$ cat config.mk
export PLATFORM = ihp-sg13g2
export DESIGN_NAME = ram_dual_port_be_flat
export DESIGN_NICKNAME = d
export VERILOG_FILES = /design/src/rtl/ram_pkg.sv /design/src/rtl/ram_dual_port_be_if.sv /design/src/rtl/ram_clear_seq.sv /design/src/rtl/ram_dual_port_be.sv /design/src/flat_wrapper.sv
export SDC_FILE = /design/constraint.sdc
export NUM_CORES = 2
export LEC_CHECK = 0
export BUFFER_PORTS_ARGS = -buffer_cell sg13g2_buf_4
export CORE_UTILIZATION = 67
export DETAILED_ROUTE_END_ITERATION = 8
export GPL_TIMING_DRIVEN = 0
export PLACE_DENSITY = 0.88
export SLEW_MARGIN = 20
export SYNTH_ARGS = -nofsm -noshare
export SYNTH_HDL_FRONTEND = slang
export SYNTH_SLANG_ARGS = --single-unit
$ cat constraint.sdc
create_clock -name clk -period 3 [get_ports clk]
set_clock_uncertainty 0.2 [all_clocks]
set_input_delay 0.45 -clock clk [delete_from_list [all_inputs] [get_ports clk]]
set_output_delay 0.45 -clock clk [all_outputs]
set_load 0.05 [all_outputs]
$ cat src/rtl/ram_pkg.sv
// rtl/ram_pkg.sv - shared types, collision-mode constants and byte-merge helper for ram_dual_port_be
package ram_pkg;

    typedef enum logic {CLEAR, IDLE} ram_state_t;

    localparam int RDW_READ_FIRST  = 0;
    localparam int RDW_WRITE_FIRST = 1;

    // Widest word the merge helper handles; callers zero-extend narrower words.
    localparam int MERGE_MAX_W = 1024;

    // Returns old_word with every byte lane whose mask bit is set replaced by new_word.
    function automatic logic [MERGE_MAX_W-1:0] byte_merge(
        input logic [MERGE_MAX_W-1:0]   old_word,
        input logic [MERGE_MAX_W-1:0]   new_word,
        input logic [MERGE_MAX_W/8-1:0] mask
    );
        logic [MERGE_MAX_W-1:0] result;
        result = old_word;
        for (int b = 0; b < MERGE_MAX_W/8; b++) begin
            if (mask[b]) begin
                result[8*b +: 8] = new_word[8*b +: 8];
            end
        end
        return result;
    endfunction

endpackage

$ cat src/rtl/ram_dual_port_be_if.sv
// rtl/ram_dual_port_be_if.sv - user-side bus of ram_dual_port_be
// Ports: clear_req/busy (clear control), write_enable/wr_adress/byte_en/data_in (write port),
//        rd_en/rd_adress (read request), data_out/rd_valid (registered read result).
interface ram_dual_port_be_if #(
    parameter int N = 6,
    parameter int M = 32
);
    logic           clear_req;
    logic           busy;
    logic           write_enable;
    logic [N-1:0]   wr_adress;
    logic [M/8-1:0] byte_en;
    logic [M-1:0]   data_in;
    logic           rd_en;
    logic [N-1:0]   rd_adress;
    logic [M-1:0]   data_out;
    logic           rd_valid;

    modport master (
        output clear_req, write_enable, wr_adress, byte_en, data_in, rd_en, rd_adress,
        input  busy, data_out, rd_valid
    );

    modport slave (
        input  clear_req, write_enable, wr_adress, byte_en, data_in, rd_en, rd_adress,
        output busy, data_out, rd_valid
    );
endinterface

$ cat src/rtl/ram_clear_seq.sv
// rtl/ram_clear_seq.sv - clear engine sweeping zeros through the whole array
// Ports: clk, rst_n (async active-low), clear_req (start sweep from IDLE),
//        busy (sweep running), clr_we/clr_addr (array write request for the zero word).
module ram_clear_seq
    import ram_pkg::*;
#(
    parameter int N = 6
) (
    input  logic         clk,
    input  logic         rst_n,
    input  logic         clear_req,
    output logic         busy,
    output logic         clr_we,
    output logic [N-1:0] clr_addr
);

    ram_state_t   state, state_nxt;
    logic [N-1:0] cnt, cnt_nxt;

    always_ff @(posedge clk or negedge rst_n) begin
        if (!rst_n) begin
            state <= CLEAR;
            cnt   <= '0;
        end else begin
            state <= state_nxt;
            cnt   <= cnt_nxt;
        end
    end

    always_comb begin
        state_nxt = state;
        cnt_nxt   = cnt;
        clr_we    = 1'b0;
        case (state)
            CLEAR: begin
                clr_we = 1'b1;
                if (cnt == {N{1'b1}}) begin
                    state_nxt = IDLE;
                    cnt_nxt   = '0;
                end else begin
                    cnt_nxt = cnt + N'(1);
                end
            end
            IDLE: begin
                if (clear_req) begin
                    state_nxt = CLEAR;
                    cnt_nxt   = '0;
                end
            end
            default: begin
                state_nxt = CLEAR;
                cnt_nxt   = '0;
            end
        endcase
    end

    assign busy     = (state == CLEAR);
    assign clr_addr = cnt;

endmodule

$ cat src/rtl/ram_dual_port_be.sv
// rtl/ram_dual_port_be.sv - simple dual-port RAM with byte enables, registered read and clear engine
// Ports: clk, rst_n (async active-low), bus (ram_dual_port_be_if.slave: clear control,
//        byte-masked write port, read request, registered data_out/rd_valid).
// Parameters: N address width, M word width (multiple of 8), RDW_MODE collision behaviour.
module ram_dual_port_be
    import ram_pkg::*;
#(
    parameter int N        = 6,
    parameter int M        = 32,
    parameter int RDW_MODE = RDW_READ_FIRST
) (
    input  logic                clk,
    input  logic                rst_n,
    ram_dual_port_be_if.slave   bus
);

    localparam int DEPTH = 2**N;

    logic         busy;
    logic         clr_we;
    logic [N-1:0] clr_addr;

    ram_clear_seq #(.N(N)) u_clear_seq (
        .clk       (clk),
        .rst_n     (rst_n),
        .clear_req (bus.clear_req),
        .busy      (busy),
        .clr_we    (clr_we),
        .clr_addr  (clr_addr)
    );

    logic [M-1:0] mem [DEPTH];

    // A clear request in IDLE takes priority over any user access in the same cycle.
    logic wr_fire, rd_fire;
    assign wr_fire = !busy && !bus.clear_req && bus.write_enable;
    assign rd_fire = !busy && !bus.clear_req && bus.rd_en;

    logic [M-1:0]             wr_old;
    logic [M-1:0]             wr_merged;
    logic [MERGE_MAX_W-M-1:0] merge_unused;
    assign wr_old = mem[bus.wr_adress];
    assign {merge_unused, wr_merged} = byte_merge(MERGE_MAX_W'(wr_old),
                                                  MERGE_MAX_W'(bus.data_in),
                                                  (MERGE_MAX_W/8)'(bus.byte_en));

    // The array itself has no reset; the clear sweep provides deterministic contents.
    always_ff @(posedge clk) begin
        if (clr_we) begin
            mem[clr_addr] <= '0;
        end else if (wr_fire) begin
            mem[bus.wr_adress] <= wr_merged;
        end
    end

    logic collide;
    assign collide = wr_fire && (bus.wr_adress == bus.rd_adress);

    logic [M-1:0] data_out_q;
    logic         rd_valid_q;

    always_ff @(posedge clk or negedge rst_n) begin
        if (!rst_n) begin
            data_out_q <= '0;
            rd_valid_q <= 1'b0;
        end else begin
            rd_valid_q <= rd_fire;
            if (rd_fire) begin
                // The same merged word being written forms the WRITE_FIRST bypass.
                if (RDW_MODE == RDW_WRITE_FIRST && collide) begin
                    data_out_q <= wr_merged;
                end else begin
                    data_out_q <= mem[bus.rd_adress];
                end
            end
        end
    end

    assign bus.busy     = busy;
    assign bus.data_out = data_out_q;
    assign bus.rd_valid = rd_valid_q;

endmodule

$ cat src/flat_wrapper.sv
// flat-port wrapper written by rule: the top's interface ports become plain ports
module ram_dual_port_be_flat import ram_pkg::*;
#(
    parameter int N        = 6,
    parameter int M        = 32,
    parameter int RDW_MODE = RDW_READ_FIRST
)
  (clk, rst_n, bus_clear_req, bus_write_enable, bus_wr_adress, bus_byte_en, bus_data_in, bus_rd_en, bus_rd_adress, bus_busy, bus_data_out, bus_rd_valid);
  ram_dual_port_be_if #(.N(N), .M(M)) bus_i ();
  input  logic clk;
  input  logic rst_n;
  input wire logic [$bits(bus_i.clear_req)-1:0] bus_clear_req;
  input wire logic [$bits(bus_i.write_enable)-1:0] bus_write_enable;
  input wire logic [$bits(bus_i.wr_adress)-1:0] bus_wr_adress;
  input wire logic [$bits(bus_i.byte_en)-1:0] bus_byte_en;
  input wire logic [$bits(bus_i.data_in)-1:0] bus_data_in;
  input wire logic [$bits(bus_i.rd_en)-1:0] bus_rd_en;
  input wire logic [$bits(bus_i.rd_adress)-1:0] bus_rd_adress;
  output wire logic [$bits(bus_i.busy)-1:0] bus_busy;
  output wire logic [$bits(bus_i.data_out)-1:0] bus_data_out;
  output wire logic [$bits(bus_i.rd_valid)-1:0] bus_rd_valid;
  assign bus_i.clear_req = bus_clear_req;
  assign bus_i.write_enable = bus_write_enable;
  assign bus_i.wr_adress = bus_wr_adress;
  assign bus_i.byte_en = bus_byte_en;
  assign bus_i.data_in = bus_data_in;
  assign bus_i.rd_en = bus_rd_en;
  assign bus_i.rd_adress = bus_rd_adress;
  assign bus_busy = bus_i.busy;
  assign bus_data_out = bus_i.data_out;
  assign bus_rd_valid = bus_i.rd_valid;
  ram_dual_port_be #(.N(N), .M(M), .RDW_MODE(RDW_MODE)) u_core (.clk(clk), .rst_n(rst_n), .bus(bus_i));
endmodule
==> Word level (Yosys, flattened, before mapping) <==
Memories as Yosys holds them, arrays and structs flattened. A register that Yosys moved wholly into a read port is not among the register bits.
Index checks and enable logic that the tools add are counted.
{ "totals": {"input_bits": 53, "out_inout_bits": 34, "n_memories": 1, "wordCells": 39, "regBits": 8, "mem_bits_rw": 2048} }
{ "classes": {"bitwise": 1, "n_mux": 17, "n_addsub": 1, "n_eq_ne": 6, "reduce_logical": 10} }
{ "mem_list": {"columns": ["name", "depth", "word_bits", "rd", "rd_ports_with_merged_regs", "wr", "line", "source"], "rows": [
  ["u_core.mem", 64, 32, 1, 1, 1, "ram_dual_port_be.sv:32", "logic [M-1:0] mem [DEPTH];"]
]} }
{ "ops": {"columns": ["op", "count"], "rows": [
  ["2-to-1 mux 32 bit", 1],
  ["2-to-1 mux 8 bit", 4],
  ["OR reduction 32 bit", 1],
  ["2-to-1 mux 6 bit", 3],
  ["case mux 6 bit (2 select lines)", 1],
  ["AND reduction 2 bit", 4],
  ["adder 6 x 1 -> 6 bit, second input constant", 1],
  ["equality test 6 bit, second input constant", 1],
  ["2-to-1 mux 1 bit", 6],
  ["2-to-1 mux 4 bit", 1],
  ["!= test 1 bit, second input constant", 4],
  ["logical AND 1 bit", 3],
  ["zero test 1 bit", 2],
  ["!= test 2 bit, second input constant", 1],
  ["case mux 1 bit (2 select lines)", 1],
  ["inverter 1 bit", 1]
]} }

==> Depth between registers and ports, before layout <==
{ "depth": {"word_depth": 9, "mapped_depth": 14} }

==> Cells and area by module <==
A second synthesis with hierarchy kept.
{ "hier_totals": {"cells_unflattened": 6838, "hier_area_um2": 185042.3} }
{ "by_module_without_submodules": {"columns": ["mod", "instances", "area_per_inst_um2", "cells_per_inst"], "rows": [
  ["ram_dual_port_be", 1, 184394.5, 6801],
  ["ram_clear_seq", 1, 647.7, 37]
]} }

==> Least setup slack after synthesis <==
Ideal clock, no wire load.
{ "synth_path": {"path_type": "input-to-reg", "start": "input port bus_clear_req", "end": "memory u_core.mem[59][23]", "arrival_time_ps": 1707, "slack_ps": 971, "required_ps": 2678, "n_path_buf": 8, "stages": 14, "path_cell_list": "buf_4 > nor2b_2 > buf_8 > and3_2 > buf_8 > mux2_2 > buf_8 > buf_16 > and2_2 > buf_16 > buf_16 > nand2_2 > buf_8 > mux2_1"} }
{ "synth_via": {"elab_chain_cells": 9, "word_cells_on_any_way": 14, "cone_classes": "mux (6); reduce/logical (8)"} }
{ "synth_lines": {"columns": ["item", "line", "source"], "rows": [
  ["from (decl)", "flat_wrapper.sv:12", "input wire logic [$bits(bus_i.clear_req)-1:0] bus_clear_req;"],
  ["zero test 1 bit *", "ram_dual_port_be.sv:36", "assign wr_fire = !busy && !bus.clear_req && bus.write_enable;"],
  ["logical AND 1 bit * (2 in series)", "ram_dual_port_be.sv:36", null],
  ["2-to-1 mux 1 bit *", "ram_dual_port_be.sv:51", "end else if (wr_fire) begin"],
  ["2-to-1 mux 1 bit *", "ram_dual_port_be.sv:49", "if (clr_we) begin"],
  ["2-to-1 mux 1 bit (implied by the code) *", "ram_dual_port_be.sv:52", "mem[bus.wr_adress] <= wr_merged;"],
  ["AND reduction 2 bit (no source line)", null, null],
  ["OR reduction 32 bit (no source line)", null, null],
  ["2-to-1 mux 32 bit (no source line), or another cell as far along", null, null],
  ["to (decl)", "ram_dual_port_be.sv:32", null]
]} }
Every way passes the cells marked *; elsewhere a longest branch is shown, timed or not.

==> run metrics <==
fraction of layout cells with a size suffix above 1 0.161; FP Rows 138; failing checks fanout limit, setup timing; GR Overflow Total 0; CP Data Required Time 3.12 ns; finished layout cell area 222,000 um^2; GP Congestion 0.621; slowest cell on the critical path buf_1; xor/xnor share of the synthesized area 0; die area 315,000 um^2; synthesized instance count 6,773; synthesized area per cell 27.4 um^2; # setup viols final 32; final critical-path share of the clock period 1.12; pre-CTS setup slack -2.06 ns; fmax 298 MHz; VDD IR-drop max 0.0128 V; Port Buf Inserts 75; Power Dens Cells 328 nW/um^2; Worst setup SP type input pin; Tapcell Cnt 0; Hold Vio Cnt, Final 0; status finished with violations; core area 274,000 um^2; final setup margin -0.355 ns; crit path time final 3.36 ns; CTS Buf Count 342; synth unique cells 37; HPWL Detailed 460,000 um; Root Buffer buf_16; simple-gate share of the synthesized area 0.0418; drt first-iter violations 8,934; WL per Instance 61.4 um; via count 73,000; Max-Cap Viols 0; antenna violations before repair 6; worst slew pin tran 1.04 ns; DRC 0; Final nets 9,736; starting density of the core 0.677; Final Non-Filler Cells 9,710; DRT Wirelength 596,000 um; largest area contributor in the netlist dfrbpq_1; worst-case clock buffer depth 4; CP Max Fanout 8; Clock Sinks 2,088; routed vias/inst 7.51; Setup TNS Final -5.04 ns; area share of the largest cell type after synthesis 0.551; sequential fraction of the synthesis area 0.551; synthesized area 186,000 um^2; Hold Path Class reg -> reg; crit path DAT 3.48 ns; Cell Chain, Critical Path buf_4 -> buf_1 -> buf_4 -> buf_1 -> nor3_2 -> buf_1 -> buf_2 -> a22oi_1 -> nand4_1 -> a22oi_1 -> o21ai_1; H-Tree Depth 6; Area Overhead vs Synth 19.3%; later-pin clock latency in the skew report 0.46 ns; Yosys warning count 1; max-fanout violation count 3; first-pass GRT wire length 772,000 um; postcts setup bufs 0; post-route ant nets 0; post-synthesis mux area share 0.315; Leakage 5310 nW; TritonCTS clock tree built; placed cells 9,339; CP endpoint kind flop; Placement Cell Area 205,000 um^2; die height 562 um; Global Route Usage Sum 0.237; Reg clk slew, reported paths 0.03 ns; Final Max Slew Viols 0; first-pass iteration count of the detailed router 6; main area contributors after synthesis dfrbpq_1 (55%), mux2_1 (21%), mux4_1 (10%), buf_8 (4.4%), buf_4 (2.0%); compound-gate portion of the synthesized area 0.0152; Slew HR 0.586; vias in the first global route 68,700; CP Class in -> reg; # IOs 87; largest net degree at the start of global routing 17; most used cell, CP buf_1; Max stage delay on crit path 0.41 ns; Layout fillers 8,653; Primary FF master, synth dfrbpq_1; Yosys reg bits 2,088; largest family of logic cells by synthesized area multiplexers; Die W 562 um
-- critical path: cells and delay by family --
kind,cells,cell delay (ns)
AOI/OAI and AO/OA,3,0.53
buffers and inverters,6,1.83
and+or+nand+nor,2,0.65
-- report_power, final --
part	switching, mW	internal [mW]
Clock	9.00	17.3
Sequential	0.203	38.2
Combinational	4.56	3.51
Total	13.8	59.0
-- cell usage after synthesis, types with 50 or more instances --
cell / number
o21ai_1: 145
nor2_1: 157
nand2b_1: 83
and2_1: 51
buf_1: 50
nor2_2: 60
mux4_1: 488
nand2_1: 163
dfrbpq_1: 2088
buf_2: 182
buf_8: 345
nor3_1: 62
buf_4: 257
nand2_2: 90
a22oi_1: 71
mux2_1: 2198
-- registers in the layout, indices dropped and copies added (netlist names) --
| register | cells |
|---|---|
| u_core.bus.rd_valid | 1 |
| u_core.u_clear_seq.state | 1 |
| u_core.mem | 2048 |
| u_core.u_clear_seq.clr_addr | 6 |
| u_core.bus.data_out | 32 |
-- metrics by stage --
stage	power, mW	utilization	hold slack, ns
after floorplan	43.6	-	0.0967
after global placement	45.8	0.735	0.108
after detailed placement	46.3	0.747	0.109
after CTS	71.9	0.807	0.00276
after global routing	73.3	0.807	0.0575
final	72.8	0.808	0.113
-- cells by family after synthesis --
group                  after synthesis
multiplexers                      2687
flip-flops                        2088
buffers and inverters              863
AND/OR/NAND/NOR                    849
AO/OA/AOI/OAI                      285
other                                1
-- cell usage in the layout, fill, tap and decap left out, types with 162 or more instances in the layout --
| cell | instances |
|---|---|
| mux2_1 | 2198 |
| dfrbpq_1 | 2088 |
| tiehi | 2048 |
| mux4_1 | 488 |
| buf_16 | 366 |
| buf_4 | 354 |
| buf_8 | 346 |
| buf_1 | 339 |
| buf_2 | 313 |
| nand2_1 | 162 |
-- worst paths after layout --
check                                         start                       to  slack, ns  depth (start not counted)
max                                bus_rd_adress[5]  u_core.bus.data_out[28]      -0.36                         11
min                              u_core.mem[35][19]       u_core.mem[35][19]       0.11                          1
max reg2reg                u_core.u_clear_seq.state  u_core.bus.data_out[25]      -0.05                         10
min reg2reg                      u_core.mem[35][19]       u_core.mem[35][19]       0.11                          1
max in group asynchronous                     rst_n  u_core.bus.data_out[16]       0.97                          4
min in group asynchronous                     rst_n  u_core.bus.data_out[21]       0.59                          2
-- timing repair --
action | CTS | global route
pin swaps | 1 | 0
endpoints found under the setup margin | 1798 | 361
hold endpoints to repair | 0 | 1
gates resized for setup | 124 | 55
hold buffers | 0 | 1
-- per-layer routing --
layer	wire, um	part of all wire	GRT usage
Metal2	240000	0.40	0.489
Metal3	254000	0.43	0.374
Metal4	85300	0.14	0.0820
Metal5	17000	0.029	0.0154
-- final cells by class --
| type | count | area (um^2) | area share |
|---|---|---|---|
| tie cells | 2048 | 14900 | 0.0671 |
| clock buffers | 357 | 16200 | 0.0731 |
| flip-flops and latches | 2088 | 102000 | 0.461 |
| multi-input cells | 3821 | 69100 | 0.312 |
| repair buffers | 519 | 4730 | 0.0214 |
| inverters | 20 | 111 | 0.000499 |
| plain buffers | 843 | 14300 | 0.0645 |
| diodes | 14 | 76.2 | 0.000344 |
No activity file was read; power rests on OpenSTA's default activity.
